`src/rtl/serial_adder_ctrl_if.sv`:
```
// Request/result bundle between a wide add/sub requester and the serial adder sequencer.
interface serial_adder_ctrl_if #(
  parameter int NIBBLES = 4
);
  localparam int W = 4 * NIBBLES;

  logic         start;
  logic         sub;
  logic [W-1:0] op_a;
  logic [W-1:0] op_b;
  logic         busy;
  logic         done;
  logic [W-1:0] sum;
  logic         carry_out;
  logic         overflow;

  modport master (
    output start, sub, op_a, op_b,
    input  busy, done, sum, carry_out, overflow
  );

  modport slave (
    input  start, sub, op_a, op_b,
    output busy, done, sum, carry_out, overflow
  );
endinterface

```
`src/rtl/serial_adder_ctrl.sv`:
```
// Sequences a W-bit add/subtract through one 4-bit adder slice, LS nibble first,
// with registered results that only change when done pulses.
module serial_adder_ctrl #(
  parameter int NIBBLES = 4
) (
  input logic               clk,
  input logic               rst,
  serial_adder_ctrl_if.slave bus
);
  localparam int W  = 4 * NIBBLES;
  localparam int CW = $clog2(NIBBLES + 1);

  typedef enum logic [1:0] {IDLE, RUN, DONE} state_t;

  state_t        r_state;
  logic [CW-1:0] r_cnt;
  logic [W-1:0]  r_a;
  logic [W-1:0]  r_b;
  logic [W-1:0]  r_s;
  logic          r_carry;
  logic          r_msbA;
  logic          r_msbB;
  logic          r_busy;
  logic          r_done;
  logic [W-1:0]  r_sum;
  logic          r_carryOut;
  logic          r_overflow;

  logic [4:0]    w_slice;
  logic [W-1:0]  w_sNext;
  logic [W-1:0]  w_bEff;
  logic          w_last;

  assign w_slice = {1'b0, r_a[3:0]} + {1'b0, r_b[3:0]} + {4'b0, r_carry};
  assign w_sNext = (r_s >> 4) | (W'(w_slice[3:0]) << (W - 4));
  assign w_bEff  = bus.sub ? ~bus.op_b : bus.op_b;
  assign w_last  = (r_cnt == CW'(NIBBLES - 1));

  // Results are captured on the final RUN edge so they are valid in the done cycle;
  // a new request is accepted from IDLE or DONE, never while running.
  always_ff @(posedge clk) begin
    if (rst) begin
      r_state    <= IDLE;
      r_cnt      <= '0;
      r_a        <= '0;
      r_b        <= '0;
      r_s        <= '0;
      r_carry    <= 1'b0;
      r_msbA     <= 1'b0;
      r_msbB     <= 1'b0;
      r_busy     <= 1'b0;
      r_done     <= 1'b0;
      r_sum      <= '0;
      r_carryOut <= 1'b0;
      r_overflow <= 1'b0;
    end else begin
      case (r_state)
        IDLE, DONE: begin
          r_done <= 1'b0;
          if (bus.start) begin
            r_a     <= bus.op_a;
            r_b     <= w_bEff;
            r_carry <= bus.sub;
            r_msbA  <= bus.op_a[W-1];
            r_msbB  <= w_bEff[W-1];
            r_cnt   <= '0;
            r_busy  <= 1'b1;
            r_state <= RUN;
          end else begin
            r_state <= IDLE;
          end
        end
        RUN: begin
          r_s     <= w_sNext;
          r_a     <= r_a >> 4;
          r_b     <= r_b >> 4;
          r_carry <= w_slice[4];
          r_cnt   <= r_cnt + 1'b1;
          if (w_last) begin
            r_sum      <= w_sNext;
            r_carryOut <= w_slice[4];
            r_overflow <= (r_msbA == r_msbB) && (w_sNext[W-1] != r_msbA);
            r_busy     <= 1'b0;
            r_done     <= 1'b1;
            r_state    <= DONE;
          end
        end
        default: begin
          r_busy  <= 1'b0;
          r_done  <= 1'b0;
          r_state <= IDLE;
        end
      endcase
    end
  end

  assign bus.busy      = r_busy;
  assign bus.done      = r_done;
  assign bus.sum       = r_sum;
  assign bus.carry_out = r_carryOut;
  assign bus.overflow  = r_overflow;
endmodule

```
`src/flat_wrapper.sv`:
```
// flat-port wrapper written by rule: the top's interface ports become plain ports
module serial_adder_ctrl_flat 
#(
  parameter int NIBBLES = 4
)
  (clk, rst, bus_start, bus_sub, bus_op_a, bus_op_b, bus_busy, bus_done, bus_sum, bus_carry_out, bus_overflow);
  serial_adder_ctrl_if #(.NIBBLES(NIBBLES)) bus_i ();
  input logic clk;
  input logic rst;
  input wire logic [$bits(bus_i.start)-1:0] bus_start;
  input wire logic [$bits(bus_i.sub)-1:0] bus_sub;
  input wire logic [$bits(bus_i.op_a)-1:0] bus_op_a;
  input wire logic [$bits(bus_i.op_b)-1:0] bus_op_b;
  output wire logic [$bits(bus_i.busy)-1:0] bus_busy;
  output wire logic [$bits(bus_i.done)-1:0] bus_done;
  output wire logic [$bits(bus_i.sum)-1:0] bus_sum;
  output wire logic [$bits(bus_i.carry_out)-1:0] bus_carry_out;
  output wire logic [$bits(bus_i.overflow)-1:0] bus_overflow;
  assign bus_i.start = bus_start;
  assign bus_i.sub = bus_sub;
  assign bus_i.op_a = bus_op_a;
  assign bus_i.op_b = bus_op_b;
  assign bus_busy = bus_i.busy;
  assign bus_done = bus_i.done;
  assign bus_sum = bus_i.sum;
  assign bus_carry_out = bus_i.carry_out;
  assign bus_overflow = bus_i.overflow;
  serial_adder_ctrl #(.NIBBLES(NIBBLES)) u_core (.clk(clk), .rst(rst), .bus(bus_i));
endmodule
```
`config.mk`:
```
export PLATFORM = ihp-sg13g2
export DESIGN_NAME = serial_adder_ctrl_flat
export DESIGN_NICKNAME = d
export VERILOG_FILES = /design/src/rtl/serial_adder_ctrl_if.sv /design/src/rtl/serial_adder_ctrl.sv /design/src/flat_wrapper.sv
export SDC_FILE = /design/constraint.sdc
export NUM_CORES = 1
export LEC_CHECK = 0
export BUFFER_PORTS_ARGS = -buffer_cell sg13g2_buf_2
export CAP_MARGIN = 10
export CELL_PAD_IN_SITES_DETAIL_PLACEMENT = 0
export CELL_PAD_IN_SITES_GLOBAL_PLACEMENT = 1
export CORE_MARGIN = 25
export CORE_UTILIZATION = 40
export DETAILED_ROUTE_END_ITERATION = 10
export GPL_TIMING_DRIVEN = 0
export PLACE_DENSITY_LB_ADDON = 0.1
export SYNTH_ARGS = -nofsm -noshare
export SYNTH_HDL_FRONTEND = slang
export SYNTH_SLANG_ARGS = --single-unit
```
`constraint.sdc`:
```
create_clock -name clk -period 1.04 [get_ports clk]
set_input_delay 0.208 -clock clk [delete_from_list [all_inputs] [get_ports clk]]
set_output_delay 0.208 -clock clk [all_outputs]
set_load 0.05 [all_outputs]
```
# Word-level counts from Yosys, hierarchy flattened
# Index checks and enable logic that the tools add are counted.
# classes
addsub	3
eq_ne	7
n_mux	15
n_bitwise	3
reduce_logical	9
# op_table
operator	n
16-bit case mux with 2 select lines	2
16-bit 2-to-1 mux	3
16-bit NOT	1
12-bit by 16-bit OR with 16-bit output	1
2-bit AND reduction	4
3-bit case mux with 2 select lines	1
4-bit by 4-bit adder with 5-bit output	1
5-bit by 1-bit adder with 5-bit output	1
1-bit 2-to-1 mux	4
1-bit case mux with 2 select lines	2
2-bit case mux with 2 select lines	1
2-bit OR reduction	2
3-bit by 1-bit adder with 3-bit output, second input constant	1
3-bit by 2-bit == test with 1-bit output, second input constant	1
3-bit 2-to-1 mux	1
2-bit by 1-bit == test with 1-bit output, second input constant	1
2-bit == test, second input constant	1
2-bit zero test	1
2-bit 2-to-1 mux	1
2-bit by 1-bit inequality test with 1-bit output, second input constant	1
2-bit inequality test, second input constant	1
2-bit nonzero test	1
1-bit == test	1
1-bit logical AND	1
other kinds (2)	2
# word_totals
reg_bits	76
output_inout_bits	20
elab_cells	50

# Longest topological paths before layout
# Gate-level depths: netlist (run 1).
# logic_depth
depth_word	5
depth_mapped	6
ltp_nobuf	6

# Worst setup path after synthesis (run 1)
# OpenSTA, ideal clock, no wires.
# synth_timing
path_type	register to register
startpoint	reg u_core.r_b[0]
endpoint	reg u_core.r_overflow, in the netlist u_core.bus.overflow
setup_time_ps	124
arrival_time_ps	890
setup_slack_ps	26
stages_incl_launch_ff	7
path_buffers	0
period_less_slack_ps	1014
cell_sequence	dfrbpq_1 -> a21oi_2 -> or3_1 -> a21oi_2 -> xnor2_1 -> mux2_1 -> a21oi_1
# synth_via
elab_chain_cells	5
# synth_rtl
element	line	source
from (decl)	serial_adder_ctrl.sv:18	logic [W-1:0] r_b;
from (signal assigned)	serial_adder_ctrl.sv:62	r_b <= w_bEff;
from (signal assigned)	serial_adder_ctrl.sv:76	r_b <= r_b >> 4;
4-bit by 4-bit adder with 5-bit output	serial_adder_ctrl.sv:34	assign w_slice = {1'b0, r_a[3:0]} + {1'b0, r_b[3:0]} + {4'b0, r_carry};
5-bit by 1-bit adder with 5-bit output	serial_adder_ctrl.sv:34	
12-bit by 16-bit OR with 16-bit output	serial_adder_ctrl.sv:35	assign w_sNext = (r_s >> 4) | (W'(w_slice[3:0]) << (W - 4));
1-bit inequality test	serial_adder_ctrl.sv:82	r_overflow <= (r_msbA == r_msbB) && (w_sNext[W-1] != r_msbA);
1-bit logical AND	serial_adder_ctrl.sv:82	
to (signal assigned)	serial_adder_ctrl.sv:82	
to (decl)	serial_adder_ctrl.sv:27	logic r_overflow;
# No other way between the ends.
# A chain may end at the register's enable or synchronous reset.

# Final worst setup path (run 1)
# layout_timing
startpoint	reg u_core.r_state[0]
endpoint	reg u_core.r_b[9]
# layout_via
elab_chain_cells	4
# layout_rtl
element	line	source
from (decl)	serial_adder_ctrl.sv:15	state_t r_state;
from (signal assigned)	serial_adder_ctrl.sv:43	r_state <= IDLE;
from (signal assigned)	serial_adder_ctrl.sv:68	r_state <= RUN;
from (signal assigned)	serial_adder_ctrl.sv:70	r_state <= IDLE;
2-bit == test or 2-bit zero test (tied branches)	serial_adder_ctrl.sv:57	case (r_state)
2-bit OR reduction	serial_adder_ctrl.sv:57	
2-bit inequality test (no line) or 2-bit nonzero test (tied branches)	-	
2-bit AND reduction (no line)	-	
# Parallel ways exist; a longest one is shown, timed or not.

==> metrics, run 1 <==
largest family of logic cells by synthesized area=compound AO/OA/AOI/OAI gates; max-capacitance violation count=0; LEAKAGE=0.4397 µW; Hold Crit Start=bus_op_a[14]; Final Skew=0.003021 ns; Detailed Route Iter0 Violations=101; total track usage=6.145%; Critical Path RT=1.25 ns; Max Slew Vio Count=0; post-synthesis simple-gate area fraction=15.46%; Yosys reg bits=72; Initial Util=40.99%; Setup Viol. Count Final=0; Worst Reg-to-Reg Cells=8; CTS tree=built; Die ar.=29990 µm²; Max Root-Sink Buffers=2; unique cell type count in the Yosys netlist=25; antenna violations before repair=0; Ys Warns=1; Port Buffers=53; n_diodes=0; DRT Pass-1 Iters=4; Slew @ Worst Pin=0.2660 ns; Max Clk Rate=970.0 MHz; pins over their fanout limit=1; global route total overflow=0; CTS buffer count=17; wire per inst=24.85 µm; worst r2r src=u_core.r_state[0]; Compound-Gate Fraction of Synth Area=16.22%; Critical Path AT=1.24 ns; Slew HR=89.39%; first-pass GRT wire length=20480 µm; Fin Hold WS=0.06594 ns; die width=173.2 µm; unrepaired setup endpoints after global routing=yes; hpwl dp=10410 µm; antenna viol nets, final=0; FF-to-FF End=u_core.r_b[9]; layout cell share with drive strength beyond 1=26.86%; Pwr Total=6539 µW; largest net degree at the start of global routing=17; clock-pin slew of the registers on the worst-case setup and hold paths=0.03 ns; deepest level of the CTS H-tree=4; hold depth=3; CP Capture Type=register; Setup CP Type=register to register; vias per cell=5.287; mapped cell area=6069 µm²; # IOs=56; later-pin clock latency in the skew report=0.34 ns; Via Count=2913; Avg Inst Size Synth=17.34 µm²; FILL cells=866; num tapcells=0; total wire length=13690 µm; cell area power density=776.9 nW/µm²; GPL Wtd Cong=0.4802; min cycle time layout=1.031 ns; register area share after synthesis=58.13%; vias in the first global route=3026; failing checks=max-fanout violations; WHS Endpoint=u_core.r_a[14]; peak supply drop=0.009156 V; Mapped Cells=350; critical-path maximum fanout=8; Row Count=32; Critical Path Start Type=register; XOR/XNOR Fraction of Synth Area=6.219%; post-route core utilization=56.85%; core area=14810 µm²; Die Span Y=173.2 µm; clk sink count=72; detailed-route DRC error count=0; post-route clock period utilization=99.13%; CTS root buf=buf_4; Final nets=581; outcome=complete, but fails checks; P&R area growth vs syn=38.68%; HP Class=input pin to register; Setup TNS=0 ns; multiplexer share of the synthesized area=0.2990%; final-report hold violation count=0; R2R setup slack=0.009 ns
-- worst max-delay path, cell delays in order (launching register included) --
cell and delay, ns:
dfrbpq_2 0.21, nor2b_2 0.10, buf_8 0.08, nor2_2 0.11, buf_2 0.13, buf_8 0.08, buf_16 0.07, nand2_2 0.05
a21oi_2 0.07
-- worst max path at each step --
stage / start / to
after floorplan: u_core.r_b[0] / u_core.bus.overflow
after global placement: bus_start / u_core.r_a[5]
after detailed placement: bus_start / u_core.r_a[15]
after CTS: u_core.r_state[0] / u_core.r_cnt[1]
after global routing: u_core.r_state[0] / u_core.r_b[14]
final: u_core.r_state[0] / u_core.r_b[9]
-- metal layers --
| metal | GRT usage, % | wire length, µm | vias up |
|---|---|---|---|
| Metal1 | - | - | 1581 |
| Metal2 | 15.81 | 7539 | 1294 |
| Metal3 | 9.469 | 5862 | 36 |
| Metal4 | 0 | 277 | 2 |
| Metal5 | 0 | 11 | - |
-- kinds of logic after synthesis --
kind of cell / Yosys count
simple gates: 123
compound gates: 101
flops: 72
xor+xnor: 26
buf+inv: 26
mux: 1
other cells: 1
-- per-stage QoR --
step | setup slack (ns) | std cells | area, µm²
after detailed placement | -0.4462 | 498 | 7239
after global routing | -0.06334 | 551 | 8417
after global placement | -0.1692 | 474 | 7065
after CTS | -0.004894 | 534 | 7951
after floorplan | 0.02596 | 421 | 6584
final | 0.009082 | 551 | 8417
-- what timing repair did --
| action | 4_1_cts | 5_1_grt |
|---|---|---|
| pin swaps | 5 | 12 |
| hold buffers | 0 | 0 |
| gates cloned | 0 | 0 |
| endpoints found under the setup margin | 67 | 60 |
| resized for setup | 47 | 55 |
| setup buffers | 11 | 19 |
-- registers in the layout, summed over array words and instances (netlist names), 2 cells and up --
signal and count:
u_core.bus.sum 16, u_core.r_a 16, u_core.r_b 16, u_core.r_s 12, u_core.r_cnt 3, u_core.r_state 2
-- area by class of cell --
type | count | area, µm² | share of cell area [%]
Clock inverter | 8 | 43.55 | 0.5174
Timing Repair Buffer | 107 | 1167 | 13.86
Inverter | 1 | 5.443 | 0.06467
Multi-Input combinational cell | 251 | 2440 | 28.99
Buffer | 23 | 303.0 | 3.600
Clock buffer | 17 | 391.9 | 4.656
Tie cell | 72 | 522.5 | 6.208
Sequential cell | 72 | 3544 | 42.10
-- layout by cell type (no fill, tap or decap) --
cell type and n:
a21oi_1 51, a21oi_2 11, a22oi_1 32, and2_1 3, buf_1 43, buf_16 3, buf_2 63, buf_4 6
buf_8 32, dfrbpq_1 63, dfrbpq_2 9, inv_1 9, mux2_1 1, nand2_1 76, nand2_2 17, nand2b_1 1
nand2b_2 1, nand3_1 1, nor2_1 12, nor2_2 4, nor2b_2 2, nor3_1 3, o21ai_1 7, or2_1 2
or3_1 1, tiehi 72, xnor2_1 9, xor2_1 17
-- synth_stat cells --
cell type  count  share of area [%]
nand2_1       92                 11
o21ai_1        7                1.0
inv_1          1              0.090
nand2b_1       1               0.15
tiehi          1               0.12
a21oi_1       60                9.0
nor2b_1        2               0.30
buf_1         17                2.0
buf_8          1               0.39
nand2b_2       1               0.24
mux2_1         1               0.30
nand3_1        1               0.15
buf_2          7                1.0
a21oi_2        2               0.48
dfrbpq_1      72                 58
xor2_1        17                4.1
xnor2_1        9                2.2
nor3_1         3               0.45
or3_1          1               0.21
and2_1         3               0.45
nand2_2        1               0.18
or2_1          2               0.30
nor2_2         2               0.36
a22oi_1       32                5.7
nor2_1        14                1.7
-- where the power goes --
group | internal [µW] | switching, µW
logic | 309 | 323
clock network | 1180 | 774
registers | 3900 | 54.9
Note: power is estimated with default switching activity, not from simulation.
==> run 2: changes to the inputs <==
--- a/config.mk
+++ b/config.mk
@@ -16,2 +16,4 @@
 export PLACE_DENSITY_LB_ADDON = 0.1
+export RECOVER_POWER = 25
+export SLEW_MARGIN = 20
 export SYNTH_ARGS = -nofsm -noshare
==> constraint.sdc (replaced) <==
create_clock -name clk -period 1.04 [get_ports clk]
set_input_delay 0.156 -clock clk [delete_from_list [all_inputs] [get_ports clk]]
set_output_delay 0.156 -clock clk [all_outputs]
set_load 0.05 [all_outputs]
==> run 2 against run 1 <==
  * The flow still finishes with violations (max-fanout violations)
  * Design area shrank 0.39%
  * Largest power group unchanged
  * Hold slack worse by 0.052 ns
  * Wire length shrank 0.28%
  * Clock power is essentially flat
  * Sequential power about the same
  * Sequential cell count did not move
  * Non-clock buffer count unchanged
  * Clock skew about the same
  * Critical path depth shrank 2
==> metrics, run 2 (same netlist as run 1, synthesis figures left out) <==
outcome=complete, but fails checks (unchanged); failing checks=max-fanout violations (unchanged); Seq pwr share=60.5% (was 60.4%); HP Class=input pin to register (unchanged); worst r2r src=u_core.r_b[0] (was u_core.r_state[0]); most frequent CP cell=a21oi_2 (was buf_8); clock-pin slew of the registers on the worst-case setup and hold paths=0.03 ns (about the same); slowest stage delay, CP=0.21 ns (about the same); CTS tree=built (unchanged); Placed Instance Area=7239 µm² (unchanged); # IOs=56 (unchanged); Comb power frac=9.6% (was 9.7%); Max Slew Vio Count=0 (unchanged); Port Buffers=53 (unchanged); Pint=5385 µW (was 5387 µW); post-route cell area=8384 µm² (was 8417 µm²); Max Clk Rate=974.3 MHz (was 970.0 MHz); Pwr Total=6535 µW (was 6539 µW); FF-to-FF End=u_core.bus.overflow (was u_core.r_b[9]); Max Root-Sink Buffers=2 (unchanged); clk sink count=72 (unchanged); antenna violations before repair=0 (unchanged); Die Span Y=173.2 µm (unchanged); switching power=1149 µW (was 1152 µW); Critical Path Start Type=register (unchanged); die width=173.2 µm (unchanged); unrepaired setup endpoints after global routing=yes (unchanged); fin cells=551 (unchanged); layout cell share with drive strength beyond 1=23.59% (was 26.86%); P&R area growth vs syn=38.15% (was 38.68%); Final Skew=0.003088 ns (was 0.003021 ns); Setup CP Type=register to register (unchanged); CP cell instances=a21oi_2 > or3_1 > a21oi_2 > xnor2_1 > mux2_1 > a21oi_2 (was nor2b_2 > buf_8 > nor2_2 > buf_2 > buf_8 > buf_16 > nand2_2 > a21oi_2); Worst Reg-to-Reg Cells=6 (was 8); Critical Path RT=1.25 ns (about the same); Slew @ Worst Pin=0.2659 ns (was 0.2660 ns); cell area power density=779.4 nW/µm² (was 776.9 nW/µm²); Cells after DPL=498 (unchanged); hpwl dp=10410 µm (unchanged); clock share of power=29.9% (about the same); hold depth=3 (unchanged); Slew HR=89.40% (was 89.39%); Detailed Route Iter0 Violations=101 (unchanged); Via Count=2916 (was 2913); multi-input logic area=2440 µm² (unchanged); Post-CTS Hold Buffers=0 (unchanged); pre-CTS setup slack=-0.3942 ns (was -0.4462 ns); FILL cells=873 (was 866); Setup Viol. Count Final=0 (unchanged); GPL Wtd Cong=0.4802 (unchanged); Die ar.=29990 µm² (unchanged); Row Count=32 (unchanged); DRT Pass-1 Iters=4 (unchanged); Final nets=581 (unchanged); final worst slack=0.01362 ns (was 0.009082 ns); max-capacitance violation count=0 (unchanged); core area=14810 µm² (unchanged); detailed-route DRC error count=0 (unchanged); largest net degree at the start of global routing=17 (unchanged); total wire length=13650 µm (was 13690 µm); pins over their fanout limit=1 (unchanged); Initial Util=40.99% (unchanged); Critical Path AT=1.24 ns (about the same); total track usage=6.145% (unchanged); critical-path maximum fanout=4 (was 8); vias per cell=5.292 (was 5.287); commonest non-fill, non-tap cell in the layout=nand2_1 (unchanged); FF+latch area=3542 µm² (was 3544 µm²); min cycle time layout=1.026 ns (was 1.031 ns); Worst path slowest cell=dfrbpq_2 (unchanged); deepest level of the CTS H-tree=4 (unchanged); LEAKAGE=0.4397 µW (about the same); global route total overflow=0 (unchanged); later-pin clock latency in the skew report=0.34 ns (about the same); antenna viol nets, final=0 (unchanged); CTS buffer count=17 (unchanged); most frequent cells in the layout=nand2_1 (76), tiehi (72), dfrbpq_1 (64) (was nand2_1 (76), tiehi (72), buf_2 (63), dfrbpq_1 (63), a21oi_1 (51)); Fin Hold WS=0.01413 ns (was 0.06594 ns); CTS root buf=buf_4 (unchanged); first-pass GRT wire length=20480 µm (unchanged); wire per inst=24.78 µm (was 24.85 µm); final-report hold violation count=0 (unchanged); peak supply drop=0.009218 V (was 0.009156 V); num tapcells=0 (unchanged); n_diodes=0 (unchanged); Switching Fraction=17.58% (was 17.61%); R2R setup slack=0.01 ns (was 0.009 ns); Crit. Startpoint=u_core.r_b[0] (was u_core.r_state[0]); CP endpoint=u_core.bus.overflow (was u_core.r_b[9]); post-route clock period utilization=98.69% (was 99.13%); vias in the first global route=3026 (unchanged); CP Capture Type=register (unchanged)
-- run 2: changes by cell type in the layout (fill, tap and decap cells not counted) --
cell      previous run  this run
buf_2               63        46
dfrbpq_1            63        64
dfrbpq_2             9         8
buf_1               43        60
-- run 2: critical path: cells and delay by family, from the launching register on --
family | cells | cell delay, ns
flops | 1 | 0.21
xor+xnor | 1 | 0.12
simple gates | 1 | 0.17
compound gates | 3 | 0.23
mux | 1 | 0.19
-- run 2: metrics by stage --
step / TNS [ns] / util [%]
2_1_floorplan: 0 / -
3_3_place_gp: -4.751 / 47.72
3_5_place_dp: -16.79 / 48.90
4_1_cts: -0.004894 / 53.70
5_1_grt: -0.6194 / 56.63
6_report: 0 / 56.63
-- run 2: how the worst min path moves through the flow --
stage                       start  slack, ns                 to
finish               bus_op_a[14]       0.01     u_core.r_a[14]
global route         bus_op_a[13]      0.004     u_core.r_a[13]
CTS                  bus_op_a[14]      0.002     u_core.r_a[14]
detailed placement  u_core.r_s[6]       0.28  u_core.bus.sum[2]
global placement    u_core.r_s[6]       0.28  u_core.bus.sum[2]
floorplan           u_core.r_s[4]       0.27  u_core.bus.sum[0]
-- run 2: power by group through the flow --
stage                     Sequential [µW]  Clock (µW)  Combinational, µW
after floorplan                      3970           0                279
after global placement               3980           0                411
after detailed placement             3980           0                448
after CTS                            3950        2000                510
after global routing                 3960        2110                696
final                                3950        1950                630
-- run 2: metal layers --
metal | wire (µm) | vias up | global-route usage (%)
Metal5 | 11 | - | 0
Metal4 | 305 | 2 | 0
Metal3 | 5841 | 38 | 9.469
Metal2 | 7493 | 1295 | 15.81
Metal1 | - | 1581 | -
-- run 2: timing repair --
action	in CTS	in global routing
setup buffers	11	19
hold endpoints to repair	0	0
setup endpoints to repair	67	60
gates resized for setup	47	54
cloned	0	0
pin swaps	5	12
-- run 2: final cells by class --
cell class,count,area share [%]
Sequential cell,72,42.24
Multi-Input combinational cell,251,29.11
Timing Repair Buffer,107,13.55
Tie cell,72,6.232
Clock buffer,17,4.674
Buffer,23,3.614
Clock inverter,8,0.5194
Inverter,1,0.06492
==> run 3: changes to the inputs <==
BUFFER_PORTS_ARGS = not set   (was -buffer_cell sg13g2_buf_2)
DONT_BUFFER_PORTS = 1   (was not set)
TNS_END_PERCENT = 5   (was not set)
clock period = 0.9 ns   (was 1.04 ns; I/O delays follow)
==> run 3 against run 2 <==
  * The run ends with max-fanout violations, negative setup slack unresolved
  * Clock power rose by 23%
  * Largest cell class unchanged
  * Highest routed layer is now Metal4
  * Register-to-register slack got worse by 0.12 ns
  * Design area rose by 1.5%
==> metrics, run 3 (same netlist as run 1, synthesis figures left out) <==
outcome=complete, but fails checks (unchanged); failing checks=max-fanout violations, negative setup slack (was max-fanout violations); FF-to-FF End=u_core.r_s[15] (was u_core.bus.overflow); CTS buffer count=17 (unchanged); Row Count=32 (unchanged); commonest non-fill, non-tap cell in the layout=tiehi (was nand2_1); Setup Viol. Count Final=58 (was 0); antenna violations before repair=0 (unchanged); Critical Path AT=1.22 ns (was 1.24 ns); Max Clk Rate=995.0 MHz (was 974.3 MHz); CTS root buf=buf_4 (unchanged); Critical Path RT=1.11 ns (was 1.25 ns); vias in the first global route=3016 (was 3026); Placed Instance Area=6768 µm² (was 7239 µm²); R2R setup slack=-0.11 ns (was 0.01 ns); global route total overflow=0 (unchanged); Max Slew Vio Count=0 (unchanged); Max Root-Sink Buffers=2 (unchanged); total track usage=6.279% (was 6.145%); FILL cells=787 (was 873); Detailed Route Iter0 Violations=149 (was 101); hpwl dp=10160 µm (was 10410 µm); Die ar.=29990 µm² (unchanged); multi-input logic area=2513 µm² (was 2440 µm²); post-route clock period utilization=111.7% (was 98.69%); cell area power density=901.6 nW/µm² (was 779.4 nW/µm²); final worst slack=-0.1051 ns (was 0.01362 ns); unrepaired setup endpoints after global routing=yes (unchanged); Slew HR=89.31% (was 89.40%); DRT Pass-1 Iters=4 (unchanged); CP Capture Type=register (unchanged); Metal2 wire length=7685 µm (was 7493 µm); routed wl Metal4=325 µm (was 305 µm); peak supply drop=0.01137 V (was 0.009218 V); most frequent cells in the layout=tiehi (72), dfrbpq_1 (63), nand2_1 (62) (was nand2_1 (76), tiehi (72), dfrbpq_1 (64)); largest net degree at the start of global routing=17 (unchanged); critical-path maximum fanout=4 (unchanged); # IOs=56 (unchanged); total wire length=13840 µm (was 13650 µm); Port Buffers=0 (was 53); later-pin clock latency in the skew report=0.34 ns (about the same); CP cell instances=a21oi_2 > or3_1 > a21oi_2 > xnor2_1 > buf_2 > nand2_1 > a21oi_1 (was a21oi_2 > or3_1 > a21oi_2 > xnor2_1 > mux2_1 > a21oi_2); pre-CTS setup slack=-0.5104 ns (was -0.3942 ns); Metal3 wire len=5827 µm (was 5841 µm); P&R area growth vs syn=40.21% (was 38.15%); HP Class=input pin to register (unchanged); hold depth=3 (unchanged); Worst path slowest cell=dfrbpq_2 (unchanged); CTS tree=built (unchanged); die width=173.2 µm (unchanged); WHS Endpoint=u_core.r_b[4] (was u_core.r_a[14]); min cycle time layout=1.005 ns (was 1.026 ns); fin cells=522 (was 551); Final Skew=0.004964 ns (was 0.003088 ns); clock-pin slew of the registers on the worst-case setup and hold paths=0.03 ns (about the same); Final nets=545 (was 581); FF+latch area=3544 µm² (was 3542 µm²); n_diodes=0 (unchanged); Initial Util=40.99% (unchanged); max-capacitance violation count=0 (unchanged); Setup CP Type=register to register (unchanged); antenna viol nets, final=0 (unchanged); Fin Hold WS=0.01393 ns (was 0.01413 ns); Slew @ Worst Pin=0.2680 ns (was 0.2659 ns); Cells after DPL=445 (was 498); clk sink count=72 (unchanged); LEAKAGE=0.4530 µW (was 0.4397 µW); worst r2r src=u_core.r_b[0] (unchanged); Die Span Y=173.2 µm (unchanged); num tapcells=0 (unchanged); Worst Reg-to-Reg Cells=7 (was 6); deepest level of the CTS H-tree=4 (unchanged); GPL Wtd Cong=0.4807 (was 0.4802); Critical Path Start Type=register (unchanged); pins over their fanout limit=1 (unchanged); Highest Signal Layer=Metal4 (was Metal5); Hold Crit Start=bus_op_b[4] (was bus_op_a[14]); post-route cell area=8510 µm² (was 8384 µm²); detailed-route DRC error count=0 (unchanged); Via Count=2809 (was 2916); first-pass GRT wire length=21100 µm (was 20480 µm); layout cell share with drive strength beyond 1=23.18% (was 23.59%); final-report hold violation count=0 (unchanged); slowest stage delay, CP=0.21 ns (about the same); core area=14810 µm² (unchanged); vias per cell=5.381 (was 5.292); most frequent CP cell=a21oi_2 (unchanged); post-route core utilization=57.48% (was 56.63%); wire per inst=26.51 µm (was 24.78 µm)
-- run 3: how the worst max path moves through the flow --
| stage | startpoint | end | cells after the start |
|---|---|---|---|
| 5_1_grt | u_core.r_state[0] | u_core.r_a[14] | 7 |
| 3_3_place_gp | u_core.r_state[0] | u_core.r_s[9] | 6 |
| 3_5_place_dp | u_core.r_state[0] | u_core.bus.sum[10] | 8 |
| 4_1_cts | u_core.r_b[0] | u_core.bus.overflow | 6 |
| 2_1_floorplan | u_core.r_a[0] | u_core.bus.overflow | 6 |
| 6_report | u_core.r_b[0] | u_core.r_s[15] | 7 |
-- run 3: worst max-delay path: cells and delay by family (launching register included) --
family	cells	cell delay, ns
XOR/XNOR	1	0.13
AND/OR/NAND/NOR	2	0.22
flip-flops	1	0.21
AO/OA/AOI/OAI	3	0.20
buffers and inverters	1	0.13
-- run 3: metal layers --
metal	vias to the layer above	track usage, %
Metal5	-	0
Metal4	0	0.1314
Metal3	52	9.480
Metal2	1245	16.27
Metal1	1512	-
-- run 3: cell type report --
| cell class | count | area share (%) |
|---|---|---|
| multi-input combinational | 251 | 29.53 |
| tie | 72 | 6.141 |
| inverter | 1 | 0.06397 |
| clock inverter | 8 | 0.5117 |
| clock buffer | 24 | 5.203 |
| sequential | 72 | 41.64 |
| buffer | 23 | 4.243 |
| timing repair buffer | 71 | 12.67 |
-- run 3: power breakdown --
| part | total [µW] | switching, µW | internal (µW) |
|---|---|---|---|
| Clock | 2390 | 936 | 1450 |
| Sequential | 4570 | 70.7 | 4500 |
| Combinational | 710 | 355 | 355 |
-- run 3: repair_timing --
action / 4_1_cts / 5_1_grt
hold endpoints to repair: 24 / 0
hold buffers: 22 / 0
setup buffers: 23 / 3
cloned: 0 / 0
pin swaps: 39 / 10
endpoints found under the setup margin: 71 / 70
resized for setup: 116 / 18
-- run 3: per-stage QoR --
stage	power, µW	TNS, ns
global route	7924	-8.193
global placement	5025	-13.09
finish	7672	-3.678
CTS	7689	-4.024
floorplan	4915	-0.5983
detailed placement	5070	-24.84
